## config.mk

```make
export PLATFORM = asap7
export DESIGN_NAME = apb_slave_regs
export DESIGN_NICKNAME = d
export VERILOG_FILES = /design/src/rtl/apb_pkg.sv /design/src/rtl/apb_slave_regfile.sv /design/src/rtl/apb_slave_regs.sv
export SDC_FILE = /design/constraint.sdc
export NUM_CORES = 1
export LEC_CHECK = 0
export ABC_AREA = 1
export BUFFER_PORTS_ARGS = -buffer_cell BUFx2_ASAP7_75t_R
export CAP_MARGIN = 20
export CELL_PAD_IN_SITES_DETAIL_PLACEMENT = 0
export CELL_PAD_IN_SITES_GLOBAL_PLACEMENT = 1
export CORE_MARGIN = 0.5
export CORE_UTILIZATION = 48
export CORNER = BC
export DETAILED_ROUTE_END_ITERATION = 7
export PLACE_DENSITY = 0.85
export SYNTH_ARGS = -nofsm -noshare
export SYNTH_HDL_FRONTEND = slang
export SYNTH_SLANG_ARGS = --single-unit
```

## constraint.sdc

```tcl
# times in ps, capacitances in fF
create_clock -name PCLK -period 405 [get_ports PCLK]
set_clock_uncertainty 15 [all_clocks]
set_input_delay 20.25 -clock PCLK [delete_from_list [all_inputs] [get_ports PCLK]]
set_output_delay 20.25 -clock PCLK [all_outputs]
set_load 10 [all_outputs]
```

## src/rtl/apb_pkg.sv

```systemverilog
// Shared types, widths and the address decoder for the APB register slave.
// Ports: none (package only).
package apb_pkg;

    localparam int          APB_DATA_W   = 32;
    localparam int          APB_ADDR_W   = 32;
    localparam logic [31:0] ID_VALUE_DEF = 32'hA9B0_0001;

    typedef enum logic {
        IDLE,
        ACCESS
    } state_t;

    typedef struct packed {
        logic [APB_ADDR_W-1:0] idx;
        logic                  err;
    } dec_t;

    // Offset wraps mod 2^32, so addresses below base decode as huge offsets.
    function automatic dec_t apb_decode(
        input logic [APB_ADDR_W-1:0] addr,
        input logic [APB_ADDR_W-1:0] base,
        input int unsigned           num_regs
    );
        logic [APB_ADDR_W-1:0] off;
        dec_t                  d;
        off   = addr - base;
        d.idx = {2'b00, off[APB_ADDR_W-1:2]};
        d.err = (addr[1:0] != 2'b00) ||
                (off >= 32'(4 * num_regs));
        return d;
    endfunction

endpackage

```

## src/rtl/apb_slave_regfile.sv

```systemverilog
// Register storage: read-only ID at index 0, RW registers above it.
// Ports: clk, rst_n, commit/idx/wdata write port, reg_q flat contents, wr_pulse.
module apb_slave_regfile
    import apb_pkg::*;
#(
    parameter int          NUM_REGS = 8,
    parameter logic [31:0] ID_VALUE = ID_VALUE_DEF,
    parameter int          IW       = 3
) (
    input  logic                       clk,
    input  logic                       rst_n,
    input  logic                       commit,
    input  logic [IW-1:0]              idx,
    input  logic [APB_DATA_W-1:0]      wdata,
    output logic [NUM_REGS*32-1:0]     reg_q,
    output logic [NUM_REGS-1:0]        wr_pulse
);

    logic [NUM_REGS*32-1:32] rw_q;
    logic [NUM_REGS-1:0]     hit;
    logic [NUM_REGS-1:0]     pulse_q;

    // Index 0 never hits, so its strobe stays low.
    always_comb begin
        hit = '0;
        for (int i = 1; i < NUM_REGS; i++) begin
            hit[i] = commit && (idx == IW'(i));
        end
    end

    always_ff @(posedge clk) begin
        if (!rst_n) begin
            rw_q    <= '0;
            pulse_q <= '0;
        end else begin
            pulse_q <= hit;
            for (int i = 1; i < NUM_REGS; i++) begin
                if (hit[i]) begin
                    rw_q[32*i +: 32] <= wdata;
                end
            end
        end
    end

    assign reg_q    = {rw_q, ID_VALUE};
    assign wr_pulse = pulse_q;

endmodule

```

## src/rtl/apb_slave_regs.sv

```systemverilog
// APB3 completer with wait states in front of a small register file.
// Ports: PCLK/PRESET, APB completer signals, reg_q contents, wr_pulse strobes.
module apb_slave_regs
    import apb_pkg::*;
#(
    parameter int          NUM_REGS    = 8,
    parameter logic [31:0] BASE_ADDR   = 32'h0000_0000,
    parameter int          WAIT_CYCLES = 1,
    parameter logic [31:0] ID_VALUE    = ID_VALUE_DEF
) (
    input  logic                   PCLK,
    input  logic                   PRESET,
    input  logic                   PSEL,
    input  logic                   PENABLE,
    input  logic                   PWRITE,
    input  logic [APB_ADDR_W-1:0]  PADDR,
    input  logic [APB_DATA_W-1:0]  PWDATA,
    output logic                   PREADY,
    output logic [APB_DATA_W-1:0]  PRDATA,
    output logic                   PSLVERR,
    output logic [NUM_REGS*32-1:0] reg_q,
    output logic [NUM_REGS-1:0]    wr_pulse
);

    localparam int IW = (NUM_REGS > 1) ? $clog2(NUM_REGS) : 1;

    state_t                state_q, state_d;
    logic [3:0]            cnt_q, cnt_d;
    logic                  wr_q, err_q;
    logic [APB_DATA_W-1:0] wdata_q, rdata_q;
    logic [IW-1:0]         idx_q;

    dec_t                  dec;
    logic [APB_DATA_W-1:0] rd_mux;
    logic                  setup, done, commit;

    always_comb begin
        dec    = apb_decode(PADDR, BASE_ADDR, NUM_REGS);
        rd_mux = '0;
        for (int i = 0; i < NUM_REGS; i++) begin
            if (dec.idx == 32'(i)) begin
                rd_mux = reg_q[32*i +: 32];
            end
        end
    end

    assign setup  = (state_q == IDLE) && PSEL && !PENABLE;
    assign done   = (state_q == ACCESS) && PSEL && PENABLE &&
                    (cnt_q == 4'd0);
    assign commit = done && wr_q && !err_q;

    always_comb begin
        state_d = state_q;
        cnt_d   = cnt_q;
        unique case (state_q)
            IDLE: begin
                if (setup) begin
                    state_d = ACCESS;
                    cnt_d   = 4'(WAIT_CYCLES);
                end
            end
            ACCESS: begin
                if (!PSEL) begin
                    state_d = IDLE;
                    cnt_d   = 4'd0;
                end else if (cnt_q != 4'd0) begin
                    cnt_d = cnt_q - 4'd1;
                end else if (PENABLE) begin
                    state_d = IDLE;
                end
            end
            default: begin
                state_d = IDLE;
                cnt_d   = 4'd0;
            end
        endcase
    end

    always_ff @(posedge PCLK) begin
        if (!PRESET) begin
            state_q <= IDLE;
            cnt_q   <= 4'd0;
            wr_q    <= 1'b0;
            err_q   <= 1'b0;
            wdata_q <= '0;
            rdata_q <= '0;
            idx_q   <= '0;
        end else begin
            state_q <= state_d;
            cnt_q   <= cnt_d;
            if (setup) begin
                wr_q    <= PWRITE;
                wdata_q <= PWDATA;
                idx_q   <= dec.idx[IW-1:0];
                err_q   <= dec.err ||
                           (PWRITE && (dec.idx == '0));
                rdata_q <= dec.err ? '0 : rd_mux;
            end
        end
    end

    // Responses come only from registered state.
    assign PREADY  = (state_q == ACCESS) && (cnt_q == 4'd0);
    assign PRDATA  = (PREADY && !wr_q) ? rdata_q : '0;
    assign PSLVERR = PREADY && err_q;

    apb_slave_regfile #(
        .NUM_REGS (NUM_REGS),
        .ID_VALUE (ID_VALUE),
        .IW       (IW)
    ) u_regfile (
        .clk      (PCLK),
        .rst_n    (PRESET),
        .commit   (commit),
        .idx      (idx_q),
        .wdata    (wdata_q),
        .reg_q    (reg_q),
        .wr_pulse (wr_pulse)
    );

endmodule

```

## asap7_excerpts/config.mk

```make
# Some lines of asap7/config.mk
# The design's config.mk overrides what is set with ?=.
export DONT_USE_CELLS          = *x1p*_ASAP7* *xp*_ASAP7*
export DONT_USE_CELLS          += SDF* ICG*
export IO_PLACER_H             ?= M4
export IO_PLACER_V             ?= M5
export PLACE_DENSITY ?= 0.60
export MIN_ROUTING_LAYER       ?= M2
export MIN_CLK_ROUTING_LAYER   ?= M4
export MAX_ROUTING_LAYER       ?= M7
```

## asap7_excerpts/tech.lef

```lef
# Some lines of asap7/lef/asap7_tech_1x_201209.lef
LAYER M1
  TYPE ROUTING ;
  DIRECTION VERTICAL ;
  PITCH 0.036 ;
  WIDTH 0.018 ;
END M1
LAYER M2
  TYPE ROUTING ;
  DIRECTION HORIZONTAL ;
  WIDTH 0.018 ;
  PITCH 0.045 0.036 ;
END M2
LAYER M3
  TYPE ROUTING ;
  DIRECTION VERTICAL ;
  PITCH 0.036 ;
  WIDTH 0.018 ;
END M3
LAYER M4
  TYPE ROUTING ;
  DIRECTION HORIZONTAL ;
  PITCH 0.048 ;
  WIDTH 0.024 ;
END M4
LAYER M5
  TYPE ROUTING ;
  DIRECTION VERTICAL ;
  PITCH 0.048 ;
  WIDTH 0.024 ;
END M5
LAYER M6
  TYPE ROUTING ;
  DIRECTION HORIZONTAL ;
  PITCH 0.064 ;
  WIDTH 0.032 ;
END M6
LAYER M7
  TYPE ROUTING ;
  DIRECTION VERTICAL ;
  PITCH 0.064 ;
  WIDTH 0.032 ;
  TYPE ROUTING ;
  DIRECTION VERTICAL ;
END M7
# Some lines of asap7/lef/asap7sc7p5t_28_R_1x_220121a.lef
SITE asap7sc7p5t
  CLASS CORE ;
  SIZE 0.054 BY 0.270 ;
END asap7sc7p5t
```

## asap7_excerpts/setRC.tcl

```tcl
# Some lines of asap7/setRC.tcl
# kohm/um and fF/um, for estimates until the routed wires are extracted.
set_layer_rc -layer M2 -resistance 4.62311E-02 -capacitance 1.84542E-01
set_layer_rc -layer M3 -resistance 3.63251E-02 -capacitance 1.53955E-01
set_layer_rc -layer M4 -resistance 2.03083E-02 -capacitance 1.89434E-01
set_layer_rc -layer M5 -resistance 1.93005E-02 -capacitance 1.71593E-01
set_layer_rc -layer M6 -resistance 1.18619E-02 -capacitance 1.76146E-01
set_layer_rc -layer M7 -resistance 1.25311E-02 -capacitance 1.47030E-01
set_wire_rc -signal -resistance 3.23151E-02 -capacitance 1.73323E-01
set_wire_rc -clock -resistance 5.13971E-02 -capacitance 1.44549E-01
```

## asap7_excerpts/cells.lib

```liberty
/* Parts of the Liberty data used for synthesis and timing (excerpt, values as in the source).
   Cells: for some kinds of gate, the type with the most instances after synthesis of run 1. It also
   covers part of the worst setup path after synthesis of run 1. Delay tables are given for some
   arcs of that path. Units and nominal conditions, the same in each file, are given once.
   Everything else is left out. */
/* asap7/lib/NLDM/asap7sc7p5t_INVBUF_RVT_FF_nldm_220122.lib.gz */
library (asap7sc7p5t_INVBUF_RVT_FF_nldm_211120) {
  delay_model : table_lookup;
  capacitive_load_unit (1,ff);
  leakage_power_unit : "1pW";
  time_unit : "1ps";
  voltage_unit : "1V";
  nom_temperature : 0;
  nom_voltage : 0.77;
  operating_conditions (PVT_0P77V_0C) {
    process : 1;
    temperature : 0;
    voltage : 0.77;
  }
  lu_table_template (delay_template_7x7_x1) {
    variable_1 : input_net_transition;
    variable_2 : total_output_net_capacitance;
  }
  cell (BUFx2_ASAP7_75t_R) {
    area : 0.0729;
    pin (Y) {
      direction : output;
      function : "A";
      timing () {
        related_pin : "A";
        timing_sense : positive_unate;
        timing_type : combinational;
        cell_rise (delay_template_7x7_x1) {
          index_1 ("5, 10, 20, 40, 80, 160, 320");
          index_2 ("1.44, 2.88, 5.76, 11.52, 23.04, 46.08, 92.16");
          values ( \
            "12.833, 15.1458, 19.2469, 27.0069, 42.2618, 72.6543, 133.354", \
            "14.375, 16.6819, 20.7855, 28.5441, 43.7948, 74.1835, 134.892", \
            "17.1077, 19.4002, 23.4934, 31.2509, 46.5124, 76.8973, 137.61", \
            "20.8177, 23.184, 27.2907, 35.1222, 50.3904, 80.7705, 141.482", \
            "25.6039, 28.1015, 32.3042, 40.0777, 55.4388, 85.8452, 146.558", \
            "31.6728, 34.398, 38.8072, 46.5747, 61.8341, 92.0182, 152.527", \
            "38.4882, 41.6179, 46.4592, 54.3858, 69.8277, 100.137, 160.306" \
          );
        }
      }
    }
    pin (A) {
      direction : input;
      capacitance : 0.577042;
      rise_capacitance : 0.577042;
      fall_capacitance : 0.576706;
    }
  }
  cell (INVx1_ASAP7_75t_R) {
    area : 0.04374;
    leakage_power () {
      value : 32.6162;
    }
    pin (Y) {
      direction : output;
      function : "!A";
    }
    pin (A) {
      direction : input;
      capacitance : 0.683716;
      rise_capacitance : 0.683678;
      fall_capacitance : 0.683716;
    }
  }
}
/* asap7/lib/NLDM/asap7sc7p5t_OA_RVT_FF_nldm_211120.lib.gz */
library (asap7sc7p5t_OA_RVT_FF_nldm_211120) {
  cell (OAI21x1_ASAP7_75t_R) {
    area : 0.11664;
    leakage_power () {
      value : 91.5746;
    }
    pin (Y) {
      direction : output;
      function : "(!A1 * !A2) + (!B)";
    }
    pin (A1) {
      direction : input;
      capacitance : 1.23921;
      rise_capacitance : 1.23921;
      fall_capacitance : 1.22492;
    }
    pin (A2) {
      direction : input;
      capacitance : 1.07892;
      rise_capacitance : 1.07761;
      fall_capacitance : 1.07892;
    }
    pin (B) {
      direction : input;
      capacitance : 1.37889;
      rise_capacitance : 1.37827;
      fall_capacitance : 1.37889;
    }
  }
}
/* asap7/lib/NLDM/asap7sc7p5t_SIMPLE_RVT_FF_nldm_211120.lib.gz */
library (asap7sc7p5t_SIMPLE_RVT_FF_nldm_250407) {
  lu_table_template (delay_template_7x7) {
    variable_1 : input_net_transition;
    variable_2 : total_output_net_capacitance;
  }
  cell (AND2x2_ASAP7_75t_R) {
    area : 0.08748;
    cell_leakage_power : 91.3895;
    leakage_power () {
      value : 91.3895;
    }
    pin (Y) {
      direction : output;
      function : "(A * B)";
    }
    pin (A) {
      direction : input;
      capacitance : 0.565527;
      rise_capacitance : 0.565527;
      fall_capacitance : 0.554236;
    }
    pin (B) {
      direction : input;
      capacitance : 0.577011;
      rise_capacitance : 0.576139;
      fall_capacitance : 0.577011;
    }
  }
  cell (AND3x1_ASAP7_75t_R) {
    area : 0.08748;
    pin (Y) {
      direction : output;
      function : "(A * B * C)";
      timing () {
        related_pin : "B";
        timing_sense : positive_unate;
        timing_type : combinational;
        cell_fall (delay_template_7x7) {
          index_1 ("5, 10, 20, 40, 80, 160, 320");
          index_2 ("0.72, 1.44, 2.88, 5.76, 11.52, 23.04, 46.08");
          values ( \
            "10.8454, 12.7687, 16.2732, 23.0114, 36.3537, 62.9726, 116.187", \
            "12.4947, 14.4225, 17.9346, 24.6822, 38.0235, 64.6579, 117.846", \
            "15.1641, 17.1399, 20.6945, 27.4595, 40.8074, 67.4398, 120.656", \
            "18.8253, 20.8739, 24.4796, 31.3095, 44.6898, 71.3303, 124.556", \
            "23.7961, 25.9827, 29.6995, 36.5348, 49.9516, 76.6441, 129.84", \
            "30.5051, 32.9509, 36.8865, 43.797, 57.201, 83.882, 137.18", \
            "39.6131, 42.4419, 46.8065, 54.0405, 67.4472, 94.164, 147.423" \
          );
        }
      }
    }
    pin (A) {
      direction : input;
      capacitance : 0.653322;
      rise_capacitance : 0.652422;
      fall_capacitance : 0.653322;
    }
    pin (B) {
      direction : input;
      capacitance : 0.612447;
      rise_capacitance : 0.612447;
      fall_capacitance : 0.601276;
    }
    pin (C) {
      direction : input;
      capacitance : 0.645417;
      rise_capacitance : 0.645417;
      fall_capacitance : 0.633478;
    }
  }
  cell (NOR2x1_ASAP7_75t_R) {
    area : 0.08748;
    cell_leakage_power : 45.8729;
    leakage_power () {
      value : 45.8729;
    }
    pin (Y) {
      direction : output;
      function : "(!A * !B)";
    }
    pin (A) {
      direction : input;
      capacitance : 1.08944;
      rise_capacitance : 1.05275;
      fall_capacitance : 1.08944;
    }
    pin (B) {
      direction : input;
      capacitance : 1.10419;
      rise_capacitance : 1.10419;
      fall_capacitance : 1.10223;
    }
  }
}
/* asap7/lib/NLDM/asap7sc7p5t_SEQ_RVT_FF_nldm_220123.lib */
library (asap7sc7p5t_SEQ_RVT_FF_nldm_220123) {
  lu_table_template (delay_template_7x7) {
    variable_1 : input_net_transition;
    variable_2 : total_output_net_capacitance;
  }
  cell (DFFHQNx1_ASAP7_75t_R) {
    area : 0.2916;
    leakage_power () {
      value : 150.698;
    }
    pin (QN) {
      direction : output;
      function : "IQN";
      timing () {
        related_pin : "CLK";
        timing_sense : non_unate;
        timing_type : rising_edge;
        cell_fall (delay_template_7x7) {
          index_1 ("5, 10, 20, 40, 80, 160, 320");
          index_2 ("0.72, 1.44, 2.88, 5.76, 11.52, 23.04, 46.08");
          values ( \
            "32.221, 35.789, 41.5655, 50.4255, 65.2031, 92.4605, 145.878", \
            "33.746, 37.3171, 43.095, 51.954, 66.7169, 93.9906, 147.409", \
            "36.461, 40.0331, 45.8049, 54.6668, 69.46, 96.7046, 150.123", \
            "40.3932, 43.9543, 49.7248, 58.5865, 73.3693, 100.627, 154.045", \
            "45.564, 49.1282, 54.8955, 63.7651, 78.5317, 105.809, 159.231", \
            "52.3004, 55.8437, 61.6145, 70.4879, 85.2735, 112.537, 165.966", \
            "60.604, 64.1543, 69.9242, 78.7897, 93.5819, 120.861, 174.31" \
          );
        }
      }
    }
    pin (CLK) {
      direction : input;
      capacitance : 0.52201;
      rise_capacitance : 0.517449;
      fall_capacitance : 0.52201;
    }
    pin (D) {
      direction : input;
      capacitance : 0.62135;
      rise_capacitance : 0.62135;
      fall_capacitance : 0.619256;
    }
    ff (IQN,IQNN) {
      clocked_on : "CLK";
      next_state : "!D";
    }
  }
}
```

# Use of the excerpt's cells after synthesis of run 1

Cells by type:

| library cell                  | count | area of all instances (um^2) |
|---|---|---|
| DFFHQNx1                      | 305   | 88.938 |
| NOR2x1                        | 304   | 26.594 |
| INVx1                         | 283   | 12.378 |
| OAI21x1                       | 257   | 29.976 |
| AND2x2                        | 229   | 20.033 |
| BUFx2                         | 114   | 8.311 |
| AND3x1                        | 5     | 0.437 |
| types not in the excerpt (22) | 581   | 65.770 |
| total                         | 2078  | 252.438 |

# Cell delays on the worst setup path before layout of run 1

OpenSTA, ideal clock, no wires.

Path type: reg-to-output
Launch clock arrival: 0.0 ps

Arcs:

| library cell | pins      | edge in and out | slew at the input (ps) | output load (fF) | cell delay (ps) | output arrival (ps) |
|---|---|---|---|---|---|---|
| DFFHQNx1     | CLK to QN | rise to fall    | 0.0                    | 3.11             | 40.7            | 40.7 |
| AND3x1       | B to Y    | fall to fall    | 25.8                   | 3.20             | 22.6            | 63.3 |
| NAND2x1      | B to Y    | fall to rise    | 18.0                   | 2.79             | 16.3            | 79.6 |
| NOR2x1       | B to Y    | rise to fall    | 23.5                   | 11.63            | 37.3            | 117.0 |
| NAND2x1      | B to Y    | fall to rise    | 61.6                   | 3.94             | 31.0            | 147.9 |
| BUFx2        | A to Y    | rise to rise    | 37.6                   | 11.04            | 34.0            | 182.0 |
| NOR2x1       | B to Y    | rise to fall    | 35.9                   | 10.00            | 37.4            | 219.4 |

Arrival time: 219.4 ps
Required time: 369.8 ps
Slack: 150.4 ps

==> impl_metrics.sql, run 1 <==
INSERT INTO impl_metrics (metric_group, metric, value, unit) VALUES
('run_status', 'status', 'finished clean', ''),
('global_routing', 'gr-total-overflow', '0', ''),
('layout', 'design.final.nets', '2578', ''),
('worst_setup_path', 'length_in_cells_of_the_worst_reg_to_reg_path', '8', ''),
('global_routing', 'first_global_vias', '17500', ''),
('worst_hold_path', 'worst_min_path_class', 'input port to register', ''),
('clock_network', 'postCtsResizedCells', '0', ''),
('place', 'detailed_place_hpwl', '4.75', 'mm'),
('logic_synthesis', 'postSynthCellCount', '2078', ''),
('clock_network', 'clkSlewWorstSetupHoldPaths', '14', 'ps'),
('die', 'io_pins', '367', ''),
('layout', 'filler_cell_count', '2869', ''),
('route', 'routed_wl', '6.63', 'mm'),
('logic_synthesis', 'synth_simple_gate_area_share', '30.1', '%'),
('worst_setup_path', 'critical_path.endpoint_type', 'primary output', ''),
('logic_synthesis', 'yosys.area_share.xor_xnor', '0', '%'),
('global_routing', 'global_route.usage.total', '13.8', '%'),
('die', 'num_rows', '84', ''),
('worst_setup_path', 'criticalPathCategory', 'register to primary output', ''),
('sta', 'max_clock_freq', '2830', 'MHz'),
('sta', 'finalSetupViolCount', '0', ''),
('worst_setup_path', 'cp_data_required_time', '370', 'ps'),
('route', 'routed_wire_length_per_instance', '2.47', 'um'),
('sta', 'min_tclk_post_route', '353', 'ps'),
('logic_synthesis', 'avgSynthCellArea', '0.121', 'um^2'),
('clock_network', 'cts.root.buffer_cell', 'BUFx8_ASAP7_75t_R', ''),
('route', 'detailroute.wirelength.m3', '3.07', 'mm'),
('worst_setup_path', 'timing.critical_path.fanout_max', '35', ''),
('route', 'wirelength_m2', '2.69', 'mm'),
('clock_network', 'tritoncts.num_buffers', '18', ''),
('layout', 'drive_above_1_share', '36.6', '%'),
('sta', 'maxSlewViolCount', '0', ''),
('place', 'numPortBuffers', '333', ''),
('route', 'final_ant_viol_nets', '0', ''),
('sta', 'final.setup.tns', '0', 'ps'),
('sta', 'timing.final.crit_share', '87.1', '%'),
('layout', 'utilization', '57.0', '%'),
('clock_network', 'clock_tree.htree_level_count', '1', ''),
('route', 'detailedRoute.firstPassIterationCount', '4', ''),
('layout', 'syn_to_final_growth', '16.9', '%'),
('logic_synthesis', 'synth_largest_type_area_fraction', '35.2', '%'),
('sta', 'grt_setup_unrepaired', 'false', ''),
('die', 'core_area', '518', 'um^2'),
('logic_synthesis', 'mappedNetlistArea', '252', 'um^2'),
('logic_synthesis', 'seq_area_frac_synth', '35.2', '%'),
('power', 'static_leakage_power', '185', 'nW'),
('logic_synthesis', 'synth_comb_area_leader', 'simple AND/OR/NAND/NOR gates', ''),
('die', 'die_height', '23.9', 'um'),
('clock_network', 'clock_sinks', '305', ''),
('worst_setup_path', 'reg2reg_slack', '89', 'ps'),
('die', 'floorplan_die_area', '573', 'um^2'),
('route', 'routed_length_on_m4', '686', 'um'),
('logic_synthesis', 'synth.lib_cells_used.distinct', '29', ''),
('flow_run', 'drv.max_cap_violation_count', '0', ''),
('logic_synthesis', 'synthTopCellsByArea', 'DFFHQNx1_ASAP7_75t_R, OAI21x1_ASAP7_75t_R, NOR2x1_ASAP7_75t_R, AOI21x1_ASAP7_75t_R, AND2x2_ASAP7_75t_R', ''),
('route', 'top_layer', 'M5', ''),
('worst_setup_path', 'worstReg2RegStart', 'cnt_q[1]', ''),
('sta', 'hold_viol_final', '0', ''),
('layout', 'insertedDiodeCount', '0', ''),
('sta', 'maxSlewHeadroom', '28.1', '%'),
('worst_setup_path', 'timing.rr.end', 'u_regfile.rw_q[92]', ''),
('worst_setup_path', 'startpoint', 'state_q', ''),
('global_routing', 'grt_first_pass_wirelength', '9.82', 'mm'),
('route', 'drc', '0', ''),
('clock_network', 'insertion_delay', '69', 'ps'),
('worst_setup_path', 'worst-endpoint-arrival', '318', 'ps'),
('logic_synthesis', 'synth-compound-area-share', '24.2', '%'),
('clock_network', 'clockBufferDepth', '3', ''),
('global_routing', 'grt_start_max_net_pins', '66', ''),
('die', 'initial_core_util', '48.7', '%'),
('route', 'dr_iter_0_viols', '302', '');
cell usage after synthesis:
master                count
DFFHQNx1_ASAP7_75t_R    305
NOR2x1_ASAP7_75t_R      304
INVx1_ASAP7_75t_R       283
OAI21x1_ASAP7_75t_R     257
AND2x2_ASAP7_75t_R      229
AOI21x1_ASAP7_75t_R     172
BUFx2_ASAP7_75t_R       114
NAND2x1_ASAP7_75t_R     112
OA21x2_ASAP7_75t_R       74
NOR3x1_ASAP7_75t_R       66
BUFx3_ASAP7_75t_R        44
AO21x1_ASAP7_75t_R       36
NAND3x1_ASAP7_75t_R      25
NOR2x2_ASAP7_75t_R       16
BUFx4f_ASAP7_75t_R       14
AND3x1_ASAP7_75t_R        5
OR2x2_ASAP7_75t_R         3
OR4x1_ASAP7_75t_R         3
AND4x1_ASAP7_75t_R        2
INVx2_ASAP7_75t_R         2
NAND3x2_ASAP7_75t_R       2
NOR3x2_ASAP7_75t_R        2
OA211x2_ASAP7_75t_R       2
INVx3_ASAP7_75t_R         1
NAND2x2_ASAP7_75t_R       1
OR3x1_ASAP7_75t_R         1
OR5x1_ASAP7_75t_R         1
TIEHIx1_ASAP7_75t_R       1
TIELOx1_ASAP7_75t_R       1
sequential cells by signal (all words and copies together), names as in the netlist:
| register | count |
|---|---|
| rdata_q | 32 |
| cnt_q | 4 |
| err_q | 1 |
| wr_q | 1 |
| u_regfile.rw_q | 224 |
| state_q | 1 |
| u_regfile.wr_pulse | 7 |
| idx_q | 3 |
| wdata_q | 32 |
worst max-delay path, cell delays in order, from the launching register on:
cell	delay, ps
DFFHQNx1_ASAP7_75t_R	42
BUFx3_ASAP7_75t_R	37
NOR2x1_ASAP7_75t_R	28
NAND2x1_ASAP7_75t_R	49
BUFx6f_ASAP7_75t_R	35
NOR2x1_ASAP7_75t_R	16
BUFx2_ASAP7_75t_R	29
cell usage in the layout, fill, tap and decap left out, drive strengths merged, types with 5 or more instances in the layout:
master  instances
AND2          229
AND3            5
AO21           36
AOI21         172
BUF           582
DFFHQN        305
INV           286
NAND2         113
NAND3          27
NOR2          320
NOR3           68
OA21           74
OAI21         257
TIEHI           8
TIELO          25
power breakdown:
| part | total (W) | switching [W] | internal (W) |
|---|---|---|---|
| Clock | 0.000914 | 0.000420 | 0.000494 |
| Sequential | 0.00115 | 0.00000454 | 0.00115 |
| Combinational | 0.000266 | 0.000166 | 0.0000998 |
| Total | 0.00233 | 0.000590 | 0.00174 |
final cells by class:
cell class                 count  area (um^2)  area share, %
sequential                   305         88.9           30.1
inverter                     286         12.6           4.26
multi-input combinational   1313          137           46.6
clock buffer                  30         7.23           2.45
tap                          168         4.90           1.66
clock inverter                 1        0.321          0.109
tie                           33         1.44          0.489
timing repair buffer         552         42.2           14.3
timing repair:
action | 4_1_cts | 5_1_grt
endpoints found under the hold margin | 84 | 0
hold buffers | 183 | 0
setup buffers | 0 | 0
endpoints found under the setup margin | 0 | 0
layer usage:
metal,track usage (%),vias up
M1,-,7265
M2,34.4,10400
M3,27.2,1212
M4,3.39,230
M5,2.26,0
M6,0,0
M7,0,-
stage by stage:
stage	instances	area, um^2	worst slack [ps]	hold WS [ps]	power, W
final	2688	295	52.1	5.03	0.00233
after floorplan	2109	254	150	10.8	0.00138
after global placement	2474	274	98.1	22.5	0.00141
after CTS	2688	295	56.0	0.129	0.00233
after detailed placement	2474	274	93.0	22.5	0.00141
after global routing	2688	295	37.8	2.02	0.00237
cells by family (layout without fill, tap and decap cells):
| logic type | after synthesis | count (layout) |
|---|---|---|
| simple gates | 772 | 772 |
| buf+inv | 458 | 869 |
| other cells | 2 | 33 |
| compound gates | 541 | 541 |
| flops | 305 | 305 |
how the worst min path moves through the flow:
stage / depth (start not counted) / start / end
6_report: 6 / PWDATA[30] / wdata_q[30]
5_1_grt: 6 / PWDATA[30] / wdata_q[30]
4_1_cts: 6 / PWDATA[30] / wdata_q[30]
3_5_place_dp: 2 / PWDATA[17] / wdata_q[17]
2_1_floorplan: 1 / PADDR[3] / idx_q[1]
3_3_place_gp: 2 / PWDATA[16] / wdata_q[16]
No activity file was read; power rests on OpenSTA's default activity.
==> run 2: changes to the inputs <==
- ABC_CLOCK_PERIOD_IN_PS: default -> 405
- CELL_PAD_IN_SITES_DETAIL_PLACEMENT: 0 -> 1
==> impl_metrics.sql, run 2 (synthesis gave the netlist of run 1 again) <==
INSERT INTO impl_metrics (metric_group, metric, value, unit) VALUES
('route', 'via_per_inst', '7.18', ''),
('worst_hold_path', 'worst_min_path_class', 'input port to register', ''),
('sta', 'finalSetupViolCount', '0', ''),
('route', 'detailedRoute.firstPassIterationCount', '4', ''),
('sta', 'tightest_slew', '238', 'ps'),
('die', 'num_rows', '84', ''),
('sta', 'timing.final.crit_share', '87.8', '%'),
('global_routing', 'grt_start_max_net_pins', '66', ''),
('worst_setup_path', 'length_in_cells_of_the_worst_reg_to_reg_path', '8', ''),
('clock_network', 'cts.root.buffer_cell', 'BUFx8_ASAP7_75t_R', ''),
('route', 'detailroute.wirelength.m3', '3.47', 'mm'),
('sta', 'max_clock_freq', '2810', 'MHz'),
('power', 'vdd_drop_max', '0.00310', 'V'),
('layout', 'mostFrequentLayoutCell', 'BUFx2_ASAP7_75t_R', ''),
('flow_run', 'drv.max_cap_violation_count', '0', ''),
('sta', 'hold_viol_final', '0', ''),
('die', 'initial_core_util', '48.7', '%'),
('power', 'power.density_cell_area', '7730', 'nW/um^2'),
('clock_network', 'tritoncts_clock_tree', 'done', ''),
('clock_network', 'tritoncts.num_buffers', '18', ''),
('route', 'final_ant_viol_nets', '0', ''),
('layout', 'largest_register_by_flop_count', 'u_regfile.rw_q', ''),
('route', 'num_vias', '19300', ''),
('sta', 'maxSlewViolCount', '0', ''),
('die', 'die_x', '23.9', 'um'),
('clock_network', 'insertion_delay', '71', 'ps'),
('clock_network', 'clockBufferDepth', '3', ''),
('sta', 'hold_ws', '4.09', 'ps'),
('sta', 'final_critical_path_setup_slack', '49.3', 'ps'),
('layout', 'drive_above_1_share', '36.6', '%'),
('layout', 'layout_common_cells', 'BUFx2_ASAP7_75t_R, DFFHQNx1_ASAP7_75t_R, NOR2x1_ASAP7_75t_R, INVx1_ASAP7_75t_R, OAI21x1_ASAP7_75t_R', ''),
('worst_hold_path', 'whs_path_depth', '6', ''),
('route', 'wirelength_m2', '2.78', 'mm'),
('sta', 'final.setup.tns', '0', 'ps'),
('global_routing', 'gr-total-overflow', '0', ''),
('sta', 'min_tclk_post_route', '356', 'ps'),
('route', 'drc', '0', ''),
('global_routing', 'global_route.usage.total', '14.9', '%'),
('worst_setup_path', 'cp_data_required_time', '370', 'ps'),
('global_routing', 'grt_first_pass_wirelength', '10.6', 'mm'),
('clock_network', 'clkSlewWorstSetupHoldPaths', '14', 'ps'),
('sta', 'maxSlewHeadroom', '25.7', '%'),
('worst_setup_path', 'worstSetupStartpointType', 'register', ''),
('run_status', 'status', 'finished clean', ''),
('worst_setup_path', 'worst-endpoint-arrival', '320', 'ps'),
('power', 'static_leakage_power', '184', 'nW'),
('place', 'gp_congestion', '0.565', ''),
('place', 'detailed_place_hpwl', '5.06', 'mm'),
('clock_network', 'clock_sinks', '305', ''),
('clock_network', 'clock_tree.htree_level_count', '1', ''),
('layout', 'top_regs', 'u_regfile.rw_q (224), rdata_q (32), wdata_q (32)', ''),
('place', 'numPortBuffers', '333', ''),
('worst_setup_path', 'criticalPathCategory', 'register to primary output', ''),
('worst_setup_path', 'critical_path.endpoint_type', 'primary output', ''),
('route', 'routed_wl', '7.14', 'mm'),
('sta', 'grt_setup_unrepaired', 'false', ''),
('global_routing', 'first_global_vias', '18700', ''),
('layout', 'utilization', '56.8', '%'),
('die', 'io_pins', '367', ''),
('layout', 'insertedDiodeCount', '0', ''),
('worst_setup_path', 'timing.critical_path.fanout_max', '35', ''),
('place', 'post-place-ws', '93.4', 'ps'),
('route', 'routed_wire_length_per_instance', '2.66', 'um'),
('layout', 'filler_cell_count', '3888', ''),
('route', 'routed_length_on_m4', '676', 'um'),
('layout', 'design.final.nets', '2578', ''),
('route', 'dr_iter_0_viols', '239', ''),
('die', 'floorplan_die_area', '573', 'um^2'),
('layout', 'syn_to_final_growth', '16.5', '%'),
('die', 'die_height', '23.9', 'um'),
('die', 'core_area', '518', 'um^2'),
('layout', 'largest_register_ff_count', '224', '');
-- run 2: changes by cell type in the layout (fill, tap and decap cells not counted) --
cell / before / now
BUFx2_ASAP7_75t_R: 521 / 519
INVx6_ASAP7_75t_R: 0 / 1
BUFx4f_ASAP7_75t_R: 2 / 4
INVx3_ASAP7_75t_R: 1 / 2
CKINVDCx8_ASAP7_75t_R: 1 / 0
BUFx12_ASAP7_75t_R: 2 / 0
BUFx24_ASAP7_75t_R: 2 / 1
-- run 2: area by class of cell --
cell class | instances | area [um^2] | area share, %
clock buffers | 27 | 6.42 | 2.18
clock inverters | 2 | 0.190 | 0.0644
inverters | 286 | 12.6 | 4.28
multi-input cells | 1313 | 137 | 46.7
flip-flops and latches | 305 | 88.9 | 30.2
well taps | 168 | 4.90 | 1.67
tie cells | 33 | 1.44 | 0.491
repair buffers | 552 | 42.2 | 14.4
-- run 2: worst paths after layout --
path               from                 end  slack, ps
max reg2reg    cnt_q[1]  u_regfile.rw_q[93]         89
min          PWDATA[13]         wdata_q[13]          4
max             state_q           PRDATA[0]         49
min reg2reg    idx_q[0]            idx_q[0]         31
-- run 2: power breakdown --
part / internal (W) / leakage [nW] / switching, W
clock network: 0.000434 / 6.34 / 0.000417
registers: 0.00115 / 50.2 / 0.00000496
logic: 0.000101 / 127 / 0.000168
-- run 2: metrics by stage --
step	total power, W	instances	instance area, um^2
after CTS	0.00227	2686	294
final	0.00227	2686	294
after global placement	0.00141	2474	274
after global routing	0.00231	2686	294
after floorplan	0.00138	2109	254
after detailed placement	0.00141	2474	274
-- run 2: worst max-delay path, stage by stage (launching register included) --
cell	delay [ps]
DFFHQNx1_ASAP7_75t_R	42
BUFx3_ASAP7_75t_R	40
NOR2x1_ASAP7_75t_R	27
NAND2x1_ASAP7_75t_R	48
BUFx6f_ASAP7_75t_R	35
NOR2x1_ASAP7_75t_R	18
BUFx2_ASAP7_75t_R	29
-- run 2: routing by layer --
metal  part of all wire (%)  global-route usage, %
M2                       39                   35.7
M3                       49                   31.0
M4                      9.5                   2.96
M5                      2.9                   2.61
M6                        0                      0
M7                        0                      0
-- run 2: what timing repair did --
item | 4_1_cts | 5_1_grt
hold buffers | 183 | 0
endpoints found under the hold margin | 56 | 0
resized for setup | 0 | 0
setup buffers | 0 | 0
==> run 3: changes to the inputs <==
- CORE_UTILIZATION: 48 -> 49
- SYNTH_HIERARCHICAL: default -> 1
- SYNTH_MINIMUM_KEEP_SIZE: default -> 0
==> impl_metrics.sql, run 3 <==
INSERT INTO impl_metrics (metric_group, metric, value, unit) VALUES
('layout', 'syn_to_final_growth', '12.1', '%'),
('worst_setup_path', 'worst-endpoint-arrival', '383', 'ps'),
('route', 'dr_iter_0_viols', '287', ''),
('die', 'floorplan_die_area', '645', 'um^2'),
('logic_synthesis', 'avgSynthCellArea', '0.125', 'um^2'),
('logic_synthesis', 'synthesis.yosys.warnings', '33', ''),
('clock_network', 'clkSlewWorstSetupHoldPaths', '14', 'ps'),
('sta', 'hold_viol_final', '0', ''),
('sta', 'maxSlewHeadroom', '-4.29', '%'),
('die', 'io_pins', '367', ''),
('power', 'power_frac_seq', '47.6', '%'),
('logic_synthesis', 'postSynthCellCount', '2333', ''),
('place', 'detailed_place_hpwl', '6.03', 'mm'),
('route', 'detailroute.wirelength.m3', '4.68', 'mm'),
('global_routing', 'global_route.usage.total', '15.6', '%'),
('clock_network', 'tritoncts_clock_tree', 'done', ''),
('worst_setup_path', 'timing.critical_path.slowest_cell_delay', '50', 'ps'),
('logic_synthesis', 'yosys-top-cells-count', 'INVx1_ASAP7_75t_R, AOI21x1_ASAP7_75t_R, DFFHQNx1_ASAP7_75t_R', ''),
('clock_network', 'insertion_delay', '69', 'ps'),
('clock_network', 'postCtsResizedCells', '0', ''),
('clock_network', 'number_of_setup_buffers_added_after_cts', '0', ''),
('layout', 'layout_common_cells', 'BUFx2_ASAP7_75t_R, INVx1_ASAP7_75t_R, AOI21x1_ASAP7_75t_R, DFFHQNx1_ASAP7_75t_R, OAI21x1_ASAP7_75t_R', ''),
('power', 'power_frac_comb', '12.3', '%'),
('logic_synthesis', 'synth_largest_type_area_fraction', '30.5', '%'),
('die', 'die_height', '25.4', 'um'),
('route', 'final_ant_viol_nets', '0', ''),
('layout', 'insertedDiodeCount', '0', ''),
('run_status', 'violations', 'slew limit', ''),
('layout', 'finalInstanceArea', '327', 'um^2'),
('logic_synthesis', 'mappedNetlistArea', '292', 'um^2'),
('die', 'die_x', '25.4', 'um'),
('die', 'num_rows', '90', ''),
('clock_network', 'tritoncts.num_buffers', '18', ''),
('place', 'gp_congestion', '0.582', ''),
('global_routing', 'gr-total-overflow', '0', ''),
('logic_synthesis', 'most_instantiated_library_cell_after_synthesis', 'INVx1_ASAP7_75t_R', ''),
('place', 'placed_cell_area', '306', 'um^2'),
('logic_synthesis', 'synthTopCellsByArea', 'DFFHQNx1_ASAP7_75t_R, AOI21x1_ASAP7_75t_R, NAND3x1_ASAP7_75t_R, OAI21x1_ASAP7_75t_R, INVx1_ASAP7_75t_R', ''),
('layout', 'largest_register_ff_count', '224', ''),
('route', 'drc', '0', ''),
('sta', 'min_tclk_post_route', '336', 'ps'),
('run_status', 'status', 'finished, violations left', ''),
('sta', 'max_clock_freq', '2980', 'MHz'),
('logic_synthesis', 'asyncSetResetFlopFracSynth', '0', '%'),
('route', 'routed_length_on_m4', '701', 'um'),
('route', 'detailedRoute.firstPassIterationCount', '5', ''),
('layout', 'largest_register_by_flop_count', 'u_regfile/rw_q', ''),
('route', 'wirelength_m2', '2.84', 'mm'),
('logic_synthesis', 'synth.lib_cells_used.distinct', '32', ''),
('route', 'routed_wire_length_per_instance', '2.96', 'um'),
('layout', 'top_regs', 'u_regfile/rw_q (224), rdata_q (32), wdata_q (32)', ''),
('layout', 'design.final.nets', '2759', ''),
('power', 'static_leakage_power', '211', 'nW'),
('sta', 'grt_setup_unrepaired', 'false', ''),
('worst_setup_path', 'timing.critical_path.fanout_max', '86', ''),
('power', 'power_switching_share', '26.8', '%'),
('power', 'switching_power_of_the_nets', '0.000648', 'W'),
('worst_setup_path', 'critical_path.endpoint_type', 'register', ''),
('worst_setup_path', 'criticalPathCategory', 'register to register', ''),
('worst_setup_path', 'crit_path_cell_trace', 'AND3x1 > NAND2x1 > NOR2x1 > AND5x1 > NAND2x2 > BUFx6f > OAI21x1 > AOI21x1', ''),
('clock_network', 'clockBufferDepth', '3', ''),
('route', 'num_vias', '22400', ''),
('layout', 'mostFrequentLayoutCell', 'BUFx2_ASAP7_75t_R', ''),
('sta', 'final.setup.tns', '0', 'ps'),
('power', 'power.clock.fraction', '40.2', '%'),
('logic_synthesis', 'cell_type_with_the_largest_total_area_after_synthesis', 'DFFHQNx1_ASAP7_75t_R', ''),
('clock_network', 'clock_tree.htree_level_count', '1', ''),
('logic_synthesis', 'synth_seq_cells', '305', ''),
('worst_setup_path', 'critical_path.slowest_cell', 'AND5x1_ASAP7_75t_R', ''),
('route', 'via_per_inst', '7.76', ''),
('sta', 'tightest_slew', '334', 'ps'),
('layout', 'drive_above_1_share', '27.9', '%'),
('die', 'core_area', '592', 'um^2'),
('clock_network', 'cts.root.buffer_cell', 'BUFx8_ASAP7_75t_R', ''),
('global_routing', 'grt_first_pass_wirelength', '12.5', 'mm'),
('flow_run', 'drv.max_cap_violation_count', '0', ''),
('worst_setup_path', 'worstSetupStartpointType', 'register', ''),
('power', 'power.density_cell_area', '7400', 'nW/um^2'),
('sta', 'finalSetupViolCount', '0', ''),
('power', 'vdd_drop_max', '0.00339', 'V'),
('logic_synthesis', 'seq_area_frac_synth', '30.5', '%'),
('global_routing', 'grt_start_max_net_pins', '95', ''),
('worst_hold_path', 'worst_min_path_class', 'input port to register', ''),
('sta', 'maxSlewViolCount', '9', ''),
('global_routing', 'first_global_vias', '21200', ''),
('sta', 'timing.final.crit_share', '82.9', '%'),
('clock_network', 'clock_sinks', '305', ''),
('power', 'intPower', '0.00177', 'W'),
('power', 'finalPower', '0.00242', 'W'),
('route', 'routed_wl', '8.52', 'mm'),
('layout', 'utilization', '55.3', '%'),
('place', 'numPortBuffers', '333', ''),
('worst_setup_path', 'cp_data_required_time', '452', 'ps'),
('die', 'initial_core_util', '49.3', '%'),
('logic_synthesis', 'synth_flop_cell', 'DFFHQNx1_ASAP7_75t_R', '');
## run 3: per-layer routing
layer	GRT usage, %	up-vias	share of wire (%)
M4	3.29	295	8.2
M1	-	8168	-
M6	0	0	0
M7	0	-	0
M3	36.6	1414	55
M2	31.6	12500	33
M5	3.15	0	3.5
## run 3: layout make-up
cell class | instances | area, um^2
Timing Repair Buffer | 570 | 44.0
Tap cell | 180 | 5.25
Tie cell | 33 | 1.44
Clock buffer | 30 | 7.84
Sequential cell | 305 | 88.9
Multi-Input combinational cell | 1347 | 161
Clock inverter | 2 | 0.190
Inverter | 415 | 18.5
Fill cell | 4251 | 265
## run 3: metrics by stage
step / setup slack (ps) / cells / hold WS (ps)
after floorplan: 116 / 2364 / 10.8
after global placement: 87.6 / 2669 / 22.3
after detailed placement: 81.3 / 2669 / 22.4
after CTS: 83.4 / 2880 / 0.164
after global routing: 67.0 / 2882 / 0.195
final: 69.1 / 2882 / 3.23
## run 3: path summary, 6_finish.rpt
path / from / endpoint / slack (ps) / cells past startpoint
min reg2reg: cnt_q[3] / cnt_q[3] / 30 / 2
min: PWDATA[19] / wdata_q[19] / 3 / 6
max: cnt_q[1] / u_regfile/rw_q[220] / 69 / 8
max reg2reg: cnt_q[1] / u_regfile/rw_q[220] / 69 / 8
## run 3: cell families (layout without fill, tap and decap cells)
kind of cell	Yosys count	after routing	synth area share, %
compound gates	817	817	31.7
buf+inv	679	1017	14.4
simple gates	530	530	23.4
flops	305	305	30.5
other cells	2	33	0.0300
## run 3: timing repair
action | CTS | global route
endpoints found under the setup margin | 0 | 0
hold endpoints to repair | 57 | 5
hold buffers | 179 | 1
## run 3: worst max-delay path, delay by kind of cell, from the launching register on
| kind | cells | cell delay, ps |
|---|---|---|
| compound gates | 2 | 50 |
| buf+inv | 1 | 40 |
| flops | 1 | 45 |
| simple gates | 5 | 123 |
## run 3: power groups by stage
stage / logic, W / clock network (W) / registers (W)
6_report: 0.000297 / 0.000972 / 0.00115
5_1_grt: 0.000304 / 0.00101 / 0.00115
4_1_cts: 0.000289 / 0.000971 / 0.00115
3_5_place_dp: 0.000249 / 0 / 0.00119
3_3_place_gp: 0.000247 / 0 / 0.00119
2_1_floorplan: 0.000232 / 0 / 0.00119
